<file path="config.mk">
export PLATFORM = ihp-sg13g2
export DESIGN_NAME = sm_run_ctrl_flat
export DESIGN_NICKNAME = d
export VERILOG_FILES = /design/src/rtl/sm_run_ctrl_if.sv /design/src/rtl/sm_run_ctrl.sv /design/src/flat_wrapper.sv
export SDC_FILE = /design/constraint.sdc
export NUM_CORES = 1
export LEC_CHECK = 0
export BUFFER_PORTS_ARGS = -buffer_cell sg13g2_buf_2
export CAP_MARGIN = 40
export CELL_PAD_IN_SITES_DETAIL_PLACEMENT = 0
export CELL_PAD_IN_SITES_GLOBAL_PLACEMENT = 2
export CORE_ASPECT_RATIO = 1.4
export CORE_MARGIN = 22
export CORE_UTILIZATION = 30
export CTS_BUF_LIST = sg13g2_buf_8
export DETAILED_ROUTE_END_ITERATION = 8
export GPL_TIMING_DRIVEN = 0
export HOLD_SLACK_MARGIN = 0.15
export PLACE_DENSITY_LB_ADDON = 0.1
export SLEW_MARGIN = 0
export SYNTH_ARGS = -nofsm -noshare
export SYNTH_HDL_FRONTEND = slang
export SYNTH_SLANG_ARGS = --single-unit
</file>
<file path="constraint.sdc">
create_clock -name clk -period 2.32 [get_ports clk]
set_input_delay 0.116 -clock clk [delete_from_list [all_inputs] [get_ports clk]]
set_output_delay 0.116 -clock clk [all_outputs]
set_load 0.02 [all_outputs]
</file>
<file path="src/rtl/sm_run_ctrl_if.sv">
// Command and register-dump channels of the run controller.
// The master side issues commands and consumes dump beats; the slave side is the controller.
interface sm_run_ctrl_if #(
  parameter int PC_WIDTH = 32
);
  logic                cmd_valid;
  logic [2:0]          cmd_op;
  logic [PC_WIDTH-1:0] cmd_arg;
  logic                cmd_ready;
  logic                cmd_err;
  logic                dump_valid;
  logic                dump_ready;
  logic [4:0]          dump_addr;
  logic [31:0]         dump_data;

  modport master (
    output cmd_valid, cmd_op, cmd_arg, dump_ready,
    input  cmd_ready, cmd_err, dump_valid, dump_addr, dump_data
  );

  modport slave (
    input  cmd_valid, cmd_op, cmd_arg, dump_ready,
    output cmd_ready, cmd_err, dump_valid, dump_addr, dump_data
  );
endinterface

</file>
<file path="src/rtl/sm_run_ctrl.sv">
// Debug run controller: gates the CPU clock enable, single-steps, halts on breakpoint or
// cycle limit, and streams the register file out. Breakpoints exist only with SM_RUN_CTRL_BP_EN.
module sm_run_ctrl #(
  parameter int CYCLE_LIMIT = 200,
  parameter int PC_WIDTH    = 32
) (
  input  logic                clk,
  input  logic                rst,
  sm_run_ctrl_if.slave        bus,
  input  logic [PC_WIDTH-1:0] pc,
  output logic                cpu_en,
  output logic [4:0]          reg_addr,
  input  logic [31:0]         reg_data,
  output logic                halted,
  output logic                bp_hit,
  output logic                limit_hit,
  output logic [31:0]         cycle_cnt,
  output logic [2:0]          state_dbg
);
  // Handshakes: a command or dump beat transfers on a rising edge where valid & ready are
  // both high; valid and its payload stay stable until that edge.
  typedef enum logic [2:0] {
    S_HALTED    = 3'd0,
    S_RUN       = 3'd1,
    S_STEP      = 3'd2,
    S_DUMP_ADDR = 3'd3,
    S_DUMP_OUT  = 3'd4
  } state_t;

  localparam logic [2:0] OP_RUN    = 3'd0;
  localparam logic [2:0] OP_HALT   = 3'd1;
  localparam logic [2:0] OP_STEP   = 3'd2;
  localparam logic [2:0] OP_DUMP   = 3'd3;
  localparam logic [2:0] OP_SET_BP = 3'd4;
  localparam logic [2:0] OP_CLR_BP = 3'd5;

  localparam logic [31:0] LIMIT    = 32'(CYCLE_LIMIT);
  localparam bit          LIMIT_ON = (CYCLE_LIMIT != 0);

  state_t      state;
  logic        accept;
  logic        halt_req;
  logic        bp_match;
  logic        limit_reach;
  logic        cmd_noop;
  logic [31:0] cycle_nxt;

  assign bus.cmd_ready = (state == S_HALTED) || (state == S_RUN);
  assign accept        = bus.cmd_valid & bus.cmd_ready;
  assign halt_req      = accept & (bus.cmd_op == OP_HALT);
  assign halted        = (state == S_HALTED);
  assign state_dbg     = state;

`ifdef SM_RUN_CTRL_BP_EN
  localparam bit BP_ON = 1'b1;
  logic                bp_valid;
  logic [PC_WIDTH-1:0] bp_addr;

  // Match is evaluated before the instruction at bp_addr executes, so it suppresses cpu_en.
  assign bp_match = (state == S_RUN) & bp_valid & (pc == bp_addr);

  always_ff @(posedge clk or posedge rst) begin
    if (rst) begin
      bp_valid <= 1'b0;
      bp_addr  <= '0;
    end else if (accept && bus.cmd_op == OP_SET_BP) begin
      bp_valid <= 1'b1;
      bp_addr  <= bus.cmd_arg;
    end else if (accept && bus.cmd_op == OP_CLR_BP) begin
      bp_valid <= 1'b0;
    end
  end
`else
  localparam bit BP_ON = 1'b0;
  logic unused_bp;
  assign unused_bp = ^{pc, bus.cmd_arg};
  assign bp_match  = 1'b0;
`endif

  always_comb begin
    cpu_en = 1'b0;
    if (state == S_STEP)
      cpu_en = 1'b1;
    else if (state == S_RUN && !bp_match && !halt_req)
      cpu_en = 1'b1;
  end

  assign cycle_nxt   = cycle_cnt + 32'd1;
  // cpu_en is already low on a breakpoint match, so the breakpoint always wins over the limit.
  assign limit_reach = LIMIT_ON && cpu_en && (cycle_nxt == LIMIT);

  always_comb begin
    cmd_noop = 1'b0;
    if (accept) begin
      case (bus.cmd_op)
        OP_RUN, OP_STEP, OP_DUMP: cmd_noop = (state == S_RUN);
        OP_HALT:                  cmd_noop = (state == S_HALTED);
        OP_SET_BP, OP_CLR_BP:     cmd_noop = !BP_ON;
        default:                  cmd_noop = 1'b1;
      endcase
    end
  end

  always_ff @(posedge clk or posedge rst) begin
    if (rst) begin
      state         <= S_HALTED;
      cycle_cnt     <= 32'd0;
      reg_addr      <= 5'd0;
      bus.dump_valid <= 1'b0;
      bus.dump_addr  <= 5'd0;
      bus.dump_data  <= 32'd0;
      bus.cmd_err    <= 1'b0;
      bp_hit        <= 1'b0;
      limit_hit     <= 1'b0;
    end else begin
      bus.cmd_err <= cmd_noop;
      bp_hit      <= bp_match;
      limit_hit   <= limit_reach;
      if (cpu_en)
        cycle_cnt <= cycle_nxt;

      case (state)
        S_HALTED: begin
          if (accept) begin
            case (bus.cmd_op)
              OP_RUN:  state <= S_RUN;
              OP_STEP: state <= S_STEP;
              OP_DUMP: begin
                state    <= S_DUMP_ADDR;
                reg_addr <= 5'd0;
              end
              default: state <= S_HALTED;
            endcase
          end
        end
        S_RUN: begin
          if (bp_match || halt_req || limit_reach)
            state <= S_HALTED;
        end
        S_STEP: state <= S_HALTED;
        S_DUMP_ADDR: begin
          // reg_addr has been stable for a full cycle, so the async read data has settled.
          bus.dump_valid <= 1'b1;
          bus.dump_addr  <= reg_addr;
          bus.dump_data  <= reg_data;
          state          <= S_DUMP_OUT;
        end
        S_DUMP_OUT: begin
          if (bus.dump_ready) begin
            bus.dump_valid <= 1'b0;
            if (reg_addr == 5'd31) begin
              reg_addr <= 5'd0;
              state    <= S_HALTED;
            end else begin
              reg_addr <= reg_addr + 5'd1;
              state    <= S_DUMP_ADDR;
            end
          end
        end
        default: state <= S_HALTED;
      endcase
    end
  end
endmodule

</file>
<file path="src/flat_wrapper.sv">
// flat-port wrapper written by rule: the top's interface ports become plain ports
module sm_run_ctrl_flat 
#(
  parameter int CYCLE_LIMIT = 200,
  parameter int PC_WIDTH    = 32
)
  (clk, rst, pc, cpu_en, reg_addr, reg_data, halted, bp_hit, limit_hit, cycle_cnt, state_dbg, bus_cmd_valid, bus_cmd_op, bus_cmd_arg, bus_dump_ready, bus_cmd_ready, bus_cmd_err, bus_dump_valid, bus_dump_addr, bus_dump_data);
  sm_run_ctrl_if #(.PC_WIDTH(PC_WIDTH)) bus_i ();
  input  logic clk;
  input  logic rst;
  input  logic [PC_WIDTH-1:0] pc;
  output logic cpu_en;
  output logic [4:0] reg_addr;
  input  logic [31:0] reg_data;
  output logic halted;
  output logic bp_hit;
  output logic limit_hit;
  output logic [31:0] cycle_cnt;
  output logic [2:0] state_dbg;
  input wire logic [$bits(bus_i.cmd_valid)-1:0] bus_cmd_valid;
  input wire logic [$bits(bus_i.cmd_op)-1:0] bus_cmd_op;
  input wire logic [$bits(bus_i.cmd_arg)-1:0] bus_cmd_arg;
  input wire logic [$bits(bus_i.dump_ready)-1:0] bus_dump_ready;
  output wire logic [$bits(bus_i.cmd_ready)-1:0] bus_cmd_ready;
  output wire logic [$bits(bus_i.cmd_err)-1:0] bus_cmd_err;
  output wire logic [$bits(bus_i.dump_valid)-1:0] bus_dump_valid;
  output wire logic [$bits(bus_i.dump_addr)-1:0] bus_dump_addr;
  output wire logic [$bits(bus_i.dump_data)-1:0] bus_dump_data;
  assign bus_i.cmd_valid = bus_cmd_valid;
  assign bus_i.cmd_op = bus_cmd_op;
  assign bus_i.cmd_arg = bus_cmd_arg;
  assign bus_i.dump_ready = bus_dump_ready;
  assign bus_cmd_ready = bus_i.cmd_ready;
  assign bus_cmd_err = bus_i.cmd_err;
  assign bus_dump_valid = bus_i.dump_valid;
  assign bus_dump_addr = bus_i.dump_addr;
  assign bus_dump_data = bus_i.dump_data;
  sm_run_ctrl #(.CYCLE_LIMIT(CYCLE_LIMIT), .PC_WIDTH(PC_WIDTH)) u_core (.clk(clk), .rst(rst), .bus(bus_i), .pc(pc), .cpu_en(cpu_en), .reg_addr(reg_addr), .reg_data(reg_data), .halted(halted), .bp_hit(bp_hit), .limit_hit(limit_hit), .cycle_cnt(cycle_cnt), .state_dbg(state_dbg));
endmodule
</file>
After elaboration in Yosys (flattened, before gate mapping)

Index checks and enable logic that the tools add are counted.

Register bits: 80
Bits of input ports: 103
Output and inout bits: 84
Logic and storage cells: 55

Add/subtract/negate cells: 2
Mux-type cells: 17
Bitwise logic cells: 2
Reduce and logical (&&, ||, !) cells: 13
Equal/unequal tests: 13

Operator list:

| cell                                                 | number |
|---|---|
| adder 32 x 1 -> 32 bit, second input constant        | 1 |
| equality test 32 x 8 -> 1 bit, second input constant | 1 |
| two-way mux 5 bit                                    | 4 |
| equality test 3 x 2 -> 1 bit, second input constant  | 4 |
| one-hot mux 3 bit (4 select lines)                   | 1 |
| one-hot mux 5 bit (2 select lines)                   | 1 |
| two-way mux 3 bit                                    | 3 |
| equality test 3 x 1 -> 1 bit, second input constant  | 2 |
| zero test 3 bit                                      | 2 |
| one-hot mux 2 bit (3 select lines)                   | 1 |
| adder 5 x 1 -> 5 bit, second input constant          | 1 |
| equality test 5 bit, second input constant           | 1 |
| two-way mux 1 bit                                    | 4 |
| != test 2 x 1 -> 1 bit, second input constant        | 2 |
| != test 2 bit, second input constant                 | 2 |
| one-hot mux 1 bit (2 select lines)                   | 2 |
| AND reduction 4 bit                                  | 1 |
| nonzero test 2 bit                                   | 2 |
| equality test 3 bit, second input constant           | 1 |
| AND reduction 3 bit                                  | 1 |
| OR reduction 3 bit                                   | 1 |
| bitwise AND 1 bit                                    | 2 |
| logical AND 1 bit                                    | 2 |
| logical OR 1 bit                                     | 2 |
| other kinds (3)                                      | 3 |

Depth between registers and ports, before layout

Gate-level depths: netlist of the first run.

Word-level depth: 12
Depth in mapped cells: 7
Gate-level depth less buffers: 6

Least setup slack after synthesis of the first run

No wires, ideal clock.

Path type: flip-flop to flip-flop
From: register u_core.state[1] (netlist: u_core.state_dbg[1])
To: register u_core.cycle_cnt[24]
Arrival: 1.123 ns
Slack: 1.072 ns
Library setup time: 0.125 ns
Buffers on the path: 1
Data required time: 2.195 ns
Stages on the path, launching flop included: 8
Clock period less this slack: 1.248 ns
Path through: dfrbpq_1 nor2_2 and2_1 a21oi_2 or2_2 buf_8 nor3_1 xor2_1

Longest elaborated chain between the ends: 8
Elaborated cells on any way between the ends: 10
Those cells by class: 2 x eq/ne; 2 x mux; 2 x bitwise; 4 x reduce/logical

RTL lines:

| element                                                                | RTL line           | source |
|---|---|---|
| start: declaration                                                     | sm_run_ctrl.sv:40  | `state_t state;` |
| start signal: assignment                                               | sm_run_ctrl.sv:106 | `state <= S_HALTED;` |
| start signal: assignment                                               | sm_run_ctrl.sv:126 | `OP_RUN: state <= S_RUN;` |
| start signal: assignment                                               | sm_run_ctrl.sv:127 | `OP_STEP: state <= S_STEP;` |
| equality test 3 x 1 -> 1 bit / zero test 3 bit (equally long branches) | sm_run_ctrl.sv:48  | `assign bus.cmd_ready = (state == S_HALTED) \|\| (state == S_RUN);` |
| logical OR 1 bit (*)                                                   | sm_run_ctrl.sv:48  |  |
| via bus_cmd_ready                                                      | flat_wrapper.sv:24 | `output wire logic [$bits(bus_i.cmd_ready)-1:0] bus_cmd_ready;` |
| bitwise AND 1 bit (*)                                                  | sm_run_ctrl.sv:49  | `assign accept = bus.cmd_valid & bus.cmd_ready;` |
| bitwise AND 1 bit (*)                                                  | sm_run_ctrl.sv:50  | `assign halt_req = accept & (bus.cmd_op == OP_HALT);` |
| zero test 1 bit (*)                                                    | sm_run_ctrl.sv:84  | `else if (state == S_RUN && !bp_match && !halt_req)` |
| logical AND 1 bit (*)                                                  | sm_run_ctrl.sv:84  |  |
| two-way mux 1 bit (*)                                                  | sm_run_ctrl.sv:84  |  |
| two-way mux 1 bit (*)                                                  | sm_run_ctrl.sv:82  | `if (state == S_STEP)` |
| end signal: assignment                                                 | sm_run_ctrl.sv:120 | `cycle_cnt <= cycle_nxt;` |
| end: declaration                                                       | sm_run_ctrl.sv:17  | `output logic [31:0] cycle_cnt,` |

The timed path passes the listed nets; every way through them passes the cells marked *.
A chain may end at the register's enable or synchronous reset.

Worst setup path in the final report of the first run

From: register u_core.cycle_cnt[9]
To: register u_core.cycle_cnt[24]

Longest elaborated chain between the ends: 1

RTL lines:

| element                | RTL line          | source |
|---|---|---|
| adder 32 x 1 -> 32 bit | sm_run_ctrl.sv:88 | `assign cycle_nxt = cycle_cnt + 32'd1;` |

Every way passes these cells.

==> results of run 1 <==
worst max-delay path by stage:
stage | start | slack, ps | depth (start not counted) | end
3_5_place_dp | u_core.cycle_cnt[9]$_DFFE_PP0P_ | 770 | 8 | u_core.cycle_cnt[25]$_DFFE_PP0P_
3_3_place_gp | rst | -100 | 2 | u_core.cycle_cnt[22]$_DFFE_PP0P_
2_1_floorplan | rst | 610 | 1 | u_core.bus.cmd_err$_DFF_PP0_
6_report | u_core.cycle_cnt[9]$_DFFE_PP0P_ | 770 | 8 | u_core.cycle_cnt[24]$_DFFE_PP0P_
5_1_grt | u_core.cycle_cnt[9]$_DFFE_PP0P_ | 620 | 8 | u_core.cycle_cnt[25]$_DFFE_PP0P_
4_1_cts | u_core.cycle_cnt[9]$_DFFE_PP0P_ | 750 | 8 | u_core.cycle_cnt[25]$_DFFE_PP0P_
worst max-delay path, stage by stage (launching register included):
cell	delay (ps)
dfrbpq_1	270
nand4_1	210
nor3_1	170
nand2_2	80
or2_2	170
buf_8	90
buf_1	150
nor3_1	160
xor2_1	120
cell type report:
type | instances | area (sq um)
plain buffers | 9 | 88.9
clock buffers | 17 | 401
fillers | 1283 | 12300
inverters | 14 | 76.2
multi-input cells | 188 | 2270
flip-flops and latches | 80 | 3920
tie cells | 1 | 7.26
repair buffers | 177 | 1830
report_power, final:
group / switching, mW / internal, mW
logic: 0.527 / 0.480
clock network: 0.349 / 0.532
registers: 0.155 / 2.38
total: 1.03 / 3.40
per-layer routing:
layer | vias to the layer above | part of all wire [%]
Metal3 | 10 | 46
Metal5 | - | 0
Metal1 | 1468 | -
Metal2 | 1221 | 54
Metal4 | 0 | 0.12
cell usage in the layout, fill, tap and decap left out, types with 2 or more instances in the layout:
cell type	synthesis	layout
xnor2_1	23	23
nor4_1	9	9
nand3_1	20	20
buf_8	1	18
or2_1	4	4
buf_1	7	27
xor2_1	12	12
nor2_1	12	12
inv_1	14	14
buf_2	0	121
nand2_1	20	20
a22oi_1	3	3
nor2b_1	2	2
and4_1	3	3
nand4_1	4	4
nor3_2	2	2
dlygate4sd3_1	0	36
nor3_1	13	13
a21oi_1	3	3
o21ai_1	9	9
mux2_1	37	37
nand3b_1	3	3
dfrbpq_1	80	80
per-stage QoR:
| stage | power, mW | std cells | setup TNS (ps) | cell area [sq um] |
|---|---|---|---|---|
| after CTS | 4.50 | 486 | 0 | 8590 |
| after floorplan | 3.08 | 292 | 0 | 6360 |
| final | 4.43 | 486 | 0 | 8590 |
| after global placement | 3.54 | 413 | -6080 | 7460 |
| after detailed placement | 3.55 | 433 | 0 | 7600 |
| after global routing | 4.64 | 486 | 0 | 8590 |
sequential cells by signal, summed over array words and instances, names as in the netlist:
| register | count |
|---|---|
| u_core.bus.cmd_err | 1 |
| u_core.bus.dump_addr | 5 |
| u_core.bus.dump_data | 32 |
| u_core.bus.dump_valid | 1 |
| u_core.cycle_cnt | 32 |
| u_core.limit_hit | 1 |
| u_core.reg_addr | 5 |
| u_core.state_dbg | 3 |
kinds of logic after synthesis:
logic type / Yosys count / synth area share, %
AO/OA/AOI/OAI: 17 / 2.65
multiplexers: 37 / 10.6
flip-flops: 80 / 61.6
buffers and inverters: 23 / 2.60
AND/OR/NAND/NOR: 99 / 14.5
other: 1 / 0.114
XOR/XNOR: 35 / 7.99
==> summary.txt, run 1 <==
Final layout
  • Diodes inserted: 0
  • Layout cell share with drive strength beyond 1: 30.0%
  • Core Util, Final: 41.1%
  • Layout area overhead: 35.1%
  • Nets: 591

Detailed routing
  • Initial DRC count: 56
  • Routed length on Metal2: 7910 um
  • DR pass1 iterations: 4
  • DRC viols: 0
  • Post-route ant nets: 0
  • Wirelength per Cell: 30.2 um
  • Via/cell ratio: 5.55
  • Via count: 2,699
  • Metal3 WL post-DR: 6750 um
  • Routed Metal4 length: 17 um
  • Total Routed Length: 14,700 um

Hold path
  • Hold depth: 4
  • Worst hold start: bus_cmd_valid
  • Hold worst-path end: u_core.state_dbg[0]$_DFFE_PP0P_
  • Hold Crit Class: input port to flop

Timing
  • Relative slew slack: 88.3%
  • Unrepaired setup endpoints after global routing: false
  • Minimum clock period: 1550 ps
  • Pins Over Slew Limit: 0
  • Pins over their fanout limit: 1
  • Final Skew: 3.64 ps
  • F_max: 645 MHz
  • Final setup vio count: 0
  • Fin Hold WS: 222 ps
  • Fin. Hold Viols: 0
  • Worst Tran Pin Value: 295 ps
  • Period utilization: 66.8%
  • Setup ws final: 770 ps

Place
  • PortBufs: 121
  • Placer Congestion: 0.567
  • Post-DP HPWL: 11,500 um
  • Place WS: 766 ps

Synthesis
  • Top cells by count, synth: 80 x dfrbpq_1, 37 x mux2_1, 23 x xnor2_1
  • Most frequent cell after synthesis: dfrbpq_1
  • Synth area leader: dfrbpq_1
  • Seq cells post-synth: 80
  • Mapped cell area: 6360 sq um
  • Top post-synthesis cells by area: dfrbpq_1 62%, mux2_1 11%, xnor2_1 5.2%
  • Mean area per synthesized cell: 21.8 sq um
  • Yosys cell types: 32
  • Ys Warns: 1
  • Register area share after synthesis: 61.6%
  • Yosys top cell area share: 61.6%
  • Net Count, Synth: 395
  • Syn Inst Count: 292
  • Main synth FF type: dfrbpq_1

Floorplanning
  • Die W: 167 um
  • Initial Util: 30.4%
  • Core area: 20,900 sq um
  • Row cnt: 45
  • Die ar.: 36,100 sq um
  • # IOs: 187
  • Die Span Y: 216 um
  • Tap cells: 0

Global route
  • Vias in the first global route: 2,989
  • Metal4 usage: 0%
  • Global Route Usage Sum: 5.66%
  • Metal3 GRT Util: 9.14%
  • Total gr overflow: 0
  • First-pass GRT wire length: 22,100 um
  • GR peak layer: Metal2
  • Initial antenna violation count: 0
  • GR Metal2 Demand/Resource: 14.1%
  • Largest net degree at the start of global routing: 17

Clocking
  • CTS root buf: buf_8
  • CTS tree: done
  • Postcts setup bufs: 0
  • Skew-Pair Late Insertion Delay: 230 ps
  • Clock slew seen by the registers of the worst setup and hold paths: 30 ps
  • CTS sink cnt: 80
  • CTS Hold Bufs: 36
  • Post_cts resized: 0
  • H-tree levels: 4
  • Clock Path Buffers: 2
  • CTS Buf Count: 17

Job
  • Max cap viols: 0

Setup path
  • Reg2reg start: u_core.cycle_cnt[9]$_DFFE_PP0P_
  • Setup CP Type: flop to flop
  • R2r worst-path depth: 8
  • CP Launch Type: flop
  • CP Capture Type: flop
  • Crit path max fanout: 8
  • Required time of the critical path: 2420 ps
  • Critical Path AT: 1650 ps
  • R2r setup slk: 770 ps
  • Reg-to-reg critical path endpoint: u_core.cycle_cnt[24]$_DFFE_PP0P_

Power and ir drop
  • Power per cell area: 515 nW/um^2
  • Worst VDD drop: 7.26 mV
  • Leak: 825 nW

Outcome
  • Status: finished with violations
  • Failing checks: max-fanout violations
Power figures use the tool's default switching activity.
==> run 2, diff against run 1 <==
CORE_UTILIZATION = 28   (was 30)
clock period = 1.4 ns   (was 2.32 ns; I/O delays follow)
==> run 2 against run 1 <==
- cell area increased by 3.4%
- sequential share of layout area fell by 1.3 points
- the flow still finishes with violations (max-fanout violations)
- via count up 2.1%
- critical path depth shrank 1
==> summary.txt, run 2 (synthesis gave the netlist of run 1 again) <==
Timing
  • Worst Tran Pin Value: 250 ps (-44.6 ps)
  • Final setup vio count: 0 (unchanged)
  • Unrepaired setup endpoints after global routing: true
  • Period utilization: 93.4% (+27 points)
  • Pins over their fanout limit: 1 (unchanged)
  • Setup TNS Final: 0 ps (unchanged)
  • Pins Over Slew Limit: 0 (unchanged)
  • Final Skew: 3.42 ps (-0.224 ps)
  • Minimum clock period: 1310 ps (-243 ps)
  • Setup ws final: 92.7 ps (-677 ps)
  • Fin. Hold Viols: 0 (unchanged)
  • F_max: 765 MHz (+19%)
  • Relative slew slack: 90.0% (+1.8 points)

Final layout
  • Layout cell share with drive strength beyond 1: 35.6% (+5.5 points)
  • Nets: 608 (+2.9%)
  • # fillers: 1,376 (+7.2%)
  • Final Cell Area: 8880 sq um (+3.4%)
  • Diodes inserted: 0 (unchanged)
  • Top Registers: u_core.bus.dump_data x32, u_core.cycle_cnt x32
  • Layout area overhead: 39.7%
  • Commonest cells after routing, fill and taps aside: 126 x buf_2, 72 x dfrbpq_1, 37 x mux2_1, 37 x dlygate4sd3_1, 31 x buf_1
  • Register area: 3930 sq um (+0.37%)
  • Multi-input logic area: 2350 sq um (+3.5%)
  • Core Util, Final: 40.2% (-0.95 points)
  • Most common cell after layout, fill and taps aside: buf_2
  • Non-Filler Instances: 503 (+3.5%)

Setup path
  • Levels on crit path: 7 (-1)
  • Slowest cell on crit path: dfrbpq_1
  • Slowest stage delay, CP: 240 ps (-30 ps)
  • CP Launch Type: flop
  • Required time of the critical path: 1510 ps (-910 ps)
  • Worst-path cell chain: buf_1 > buf_2 > nand3b_1 > buf_1 > buf_1 > buf_4 > mux2_1
  • Top delay family on crit path: buffers and inverters
  • Setup CP Type: flop to flop
  • CP Capture Type: flop
  • R2r worst-path depth: 7 (-1)
  • Crit path max fanout: 8 (unchanged)
  • Crit path top cell by count: buf_1
  • Critical Path AT: 1420 ps (-230 ps)
  • Worst path bufs/invs: 5 (+3)

Global route
  • First-pass GRT wire length: 22,000 um (-0.13%)
  • Global Route Usage Sum: 5.44% (-0.22 points)
  • Largest net degree at the start of global routing: 17 (unchanged)
  • Vias in the first global route: 3,075 (+2.9%)
  • Initial antenna violation count: 0 (unchanged)
  • Total gr overflow: 0 (unchanged)

Floorplanning
  • Tap cells: 0 (unchanged)
  • Core area: 22,100 sq um (+5.8%)
  • # IOs: 187 (unchanged)
  • Initial Util: 28.8% (-1.7 points)
  • Die Span Y: 222 um (+2.8%)
  • Die W: 171 um (+2.6%)
  • Row cnt: 46 (+2.2%)
  • Die ar.: 38,100 sq um (+5.5%)

Power and ir drop
  • Leak: 884 nW (+7.1%)
  • Worst VDD drop: 6.23 mV (-14%)
  • Power per cell area: 838 nW/um^2 (+63%)

Detailed routing
  • Total Routed Length: 15,000 um (+2.1%)
  • Post-route ant nets: 0 (unchanged)
  • Via/cell ratio: 5.48 (-1.3%)
  • DRC viols: 0 (unchanged)
  • Initial DRC count: 97 (+73%)
  • DR pass1 iterations: 4 (unchanged)
  • Via count: 2,756 (+2.1%)
  • Wirelength per Cell: 29.8 um (-1.3%)

Place
  • Placer Congestion: 0.521 (-8.1%)
  • Place WS: -115 ps (-882 ps)
  • Placed cell areas: 7600 sq um (about the same)
  • Cells after DPL: 432 (-0.23%)
  • Post-DP HPWL: 11,500 um (-0.19%)
  • PortBufs: 121 (unchanged)

Clocking
  • CTS Buf Count: 17 (unchanged)
  • CTS root buf: buf_8
  • CTS sink cnt: 80 (unchanged)
  • H-tree levels: 4 (unchanged)
  • CTS tree: done
  • Clock slew seen by the registers of the worst setup and hold paths: 30 ps (about the same)
  • Skew-Pair Late Insertion Delay: 230 ps (about the same)
  • Clock Path Buffers: 2 (unchanged)

Outcome
  • Failing checks: max-fanout violations
  • Status: finished with violations

Hold path
  • Hold Crit Class: input port to asynchronous set/reset pin

Job
  • Max cap viols: 0 (unchanged)
-- run 2: changes by cell type in the layout (fill, tap and decap cells not counted), moves of 4 or more --
cell,previous run,this run
buf_1,27,31
nor3_2,2,9
buf_4,1,8
buf_2,121,126
dfrbpq_1,80,72
dfrbpq_2,0,8
nor3_1,13,6
-- run 2: worst min-delay path: cells and delay by family --
kind	cells	cell delay [ps]
buf+inv	3	220
-- run 2: worst paths after layout --
kind                            slack [ps]                                 from                                    to
worst max register to register          90      u_core.state_dbg[2]$_DFFE_PP0P_  u_core.bus.dump_data[28]$_DFFE_PP0P_
worst min-delay path                   180                                  rst  u_core.bus.dump_data[30]$_DFFE_PP0P_
max in group asynchronous              570                                  rst      u_core.cycle_cnt[11]$_DFFE_PP0P_
min in group clk                       190                        bus_cmd_op[1]        u_core.reg_addr[0]$_DFFE_PP0P_
worst min register to register         290  u_core.bus.dump_addr[3]$_DFFE_PP0P_   u_core.bus.dump_addr[3]$_DFFE_PP0P_
worst max-delay path                    90      u_core.state_dbg[2]$_DFFE_PP0P_  u_core.bus.dump_data[28]$_DFFE_PP0P_
-- run 2: metrics by stage --
step	hold WS, ps	power, mW
after floorplan	152	5.10
after global placement	237	5.87
after CTS	165	7.50
final	184	7.44
after global routing	181	7.77
after detailed placement	237	5.89
-- run 2: area by class of cell --
class | count | area share, %
sequential | 80 | 44.3
multi-input combinational | 188 | 26.4
timing repair buffer | 194 | 22.7
clock buffer | 17 | 4.51
buffer | 9 | 1.06
inverter | 14 | 0.899
tie | 1 | 0.0817
-- run 2: report_power, final --
group / total (mW) / switching, mW / internal (mW)
combinational: 1.76 / 0.915 / 0.841
clock: 1.47 / 0.588 / 0.882
sequential: 4.21 / 0.255 / 3.96
-- run 2: metal layers --
metal	routed length, um	GRT usage, %	vias up
Metal3	6550	8.31	10
Metal5	0	0	-
Metal4	98	0	0
Metal2	8340	14.2	1253
Metal1	-	-	1493
-- run 2: timing repair --
action | in CTS | in global routing
resized for setup | 10 | 25
pin swaps | 5 | 10
setup buffers | 8 | 9
endpoints found under the setup margin | 37 | 50
hold buffers | 37 | 0
hold endpoints to repair | 37 | 0
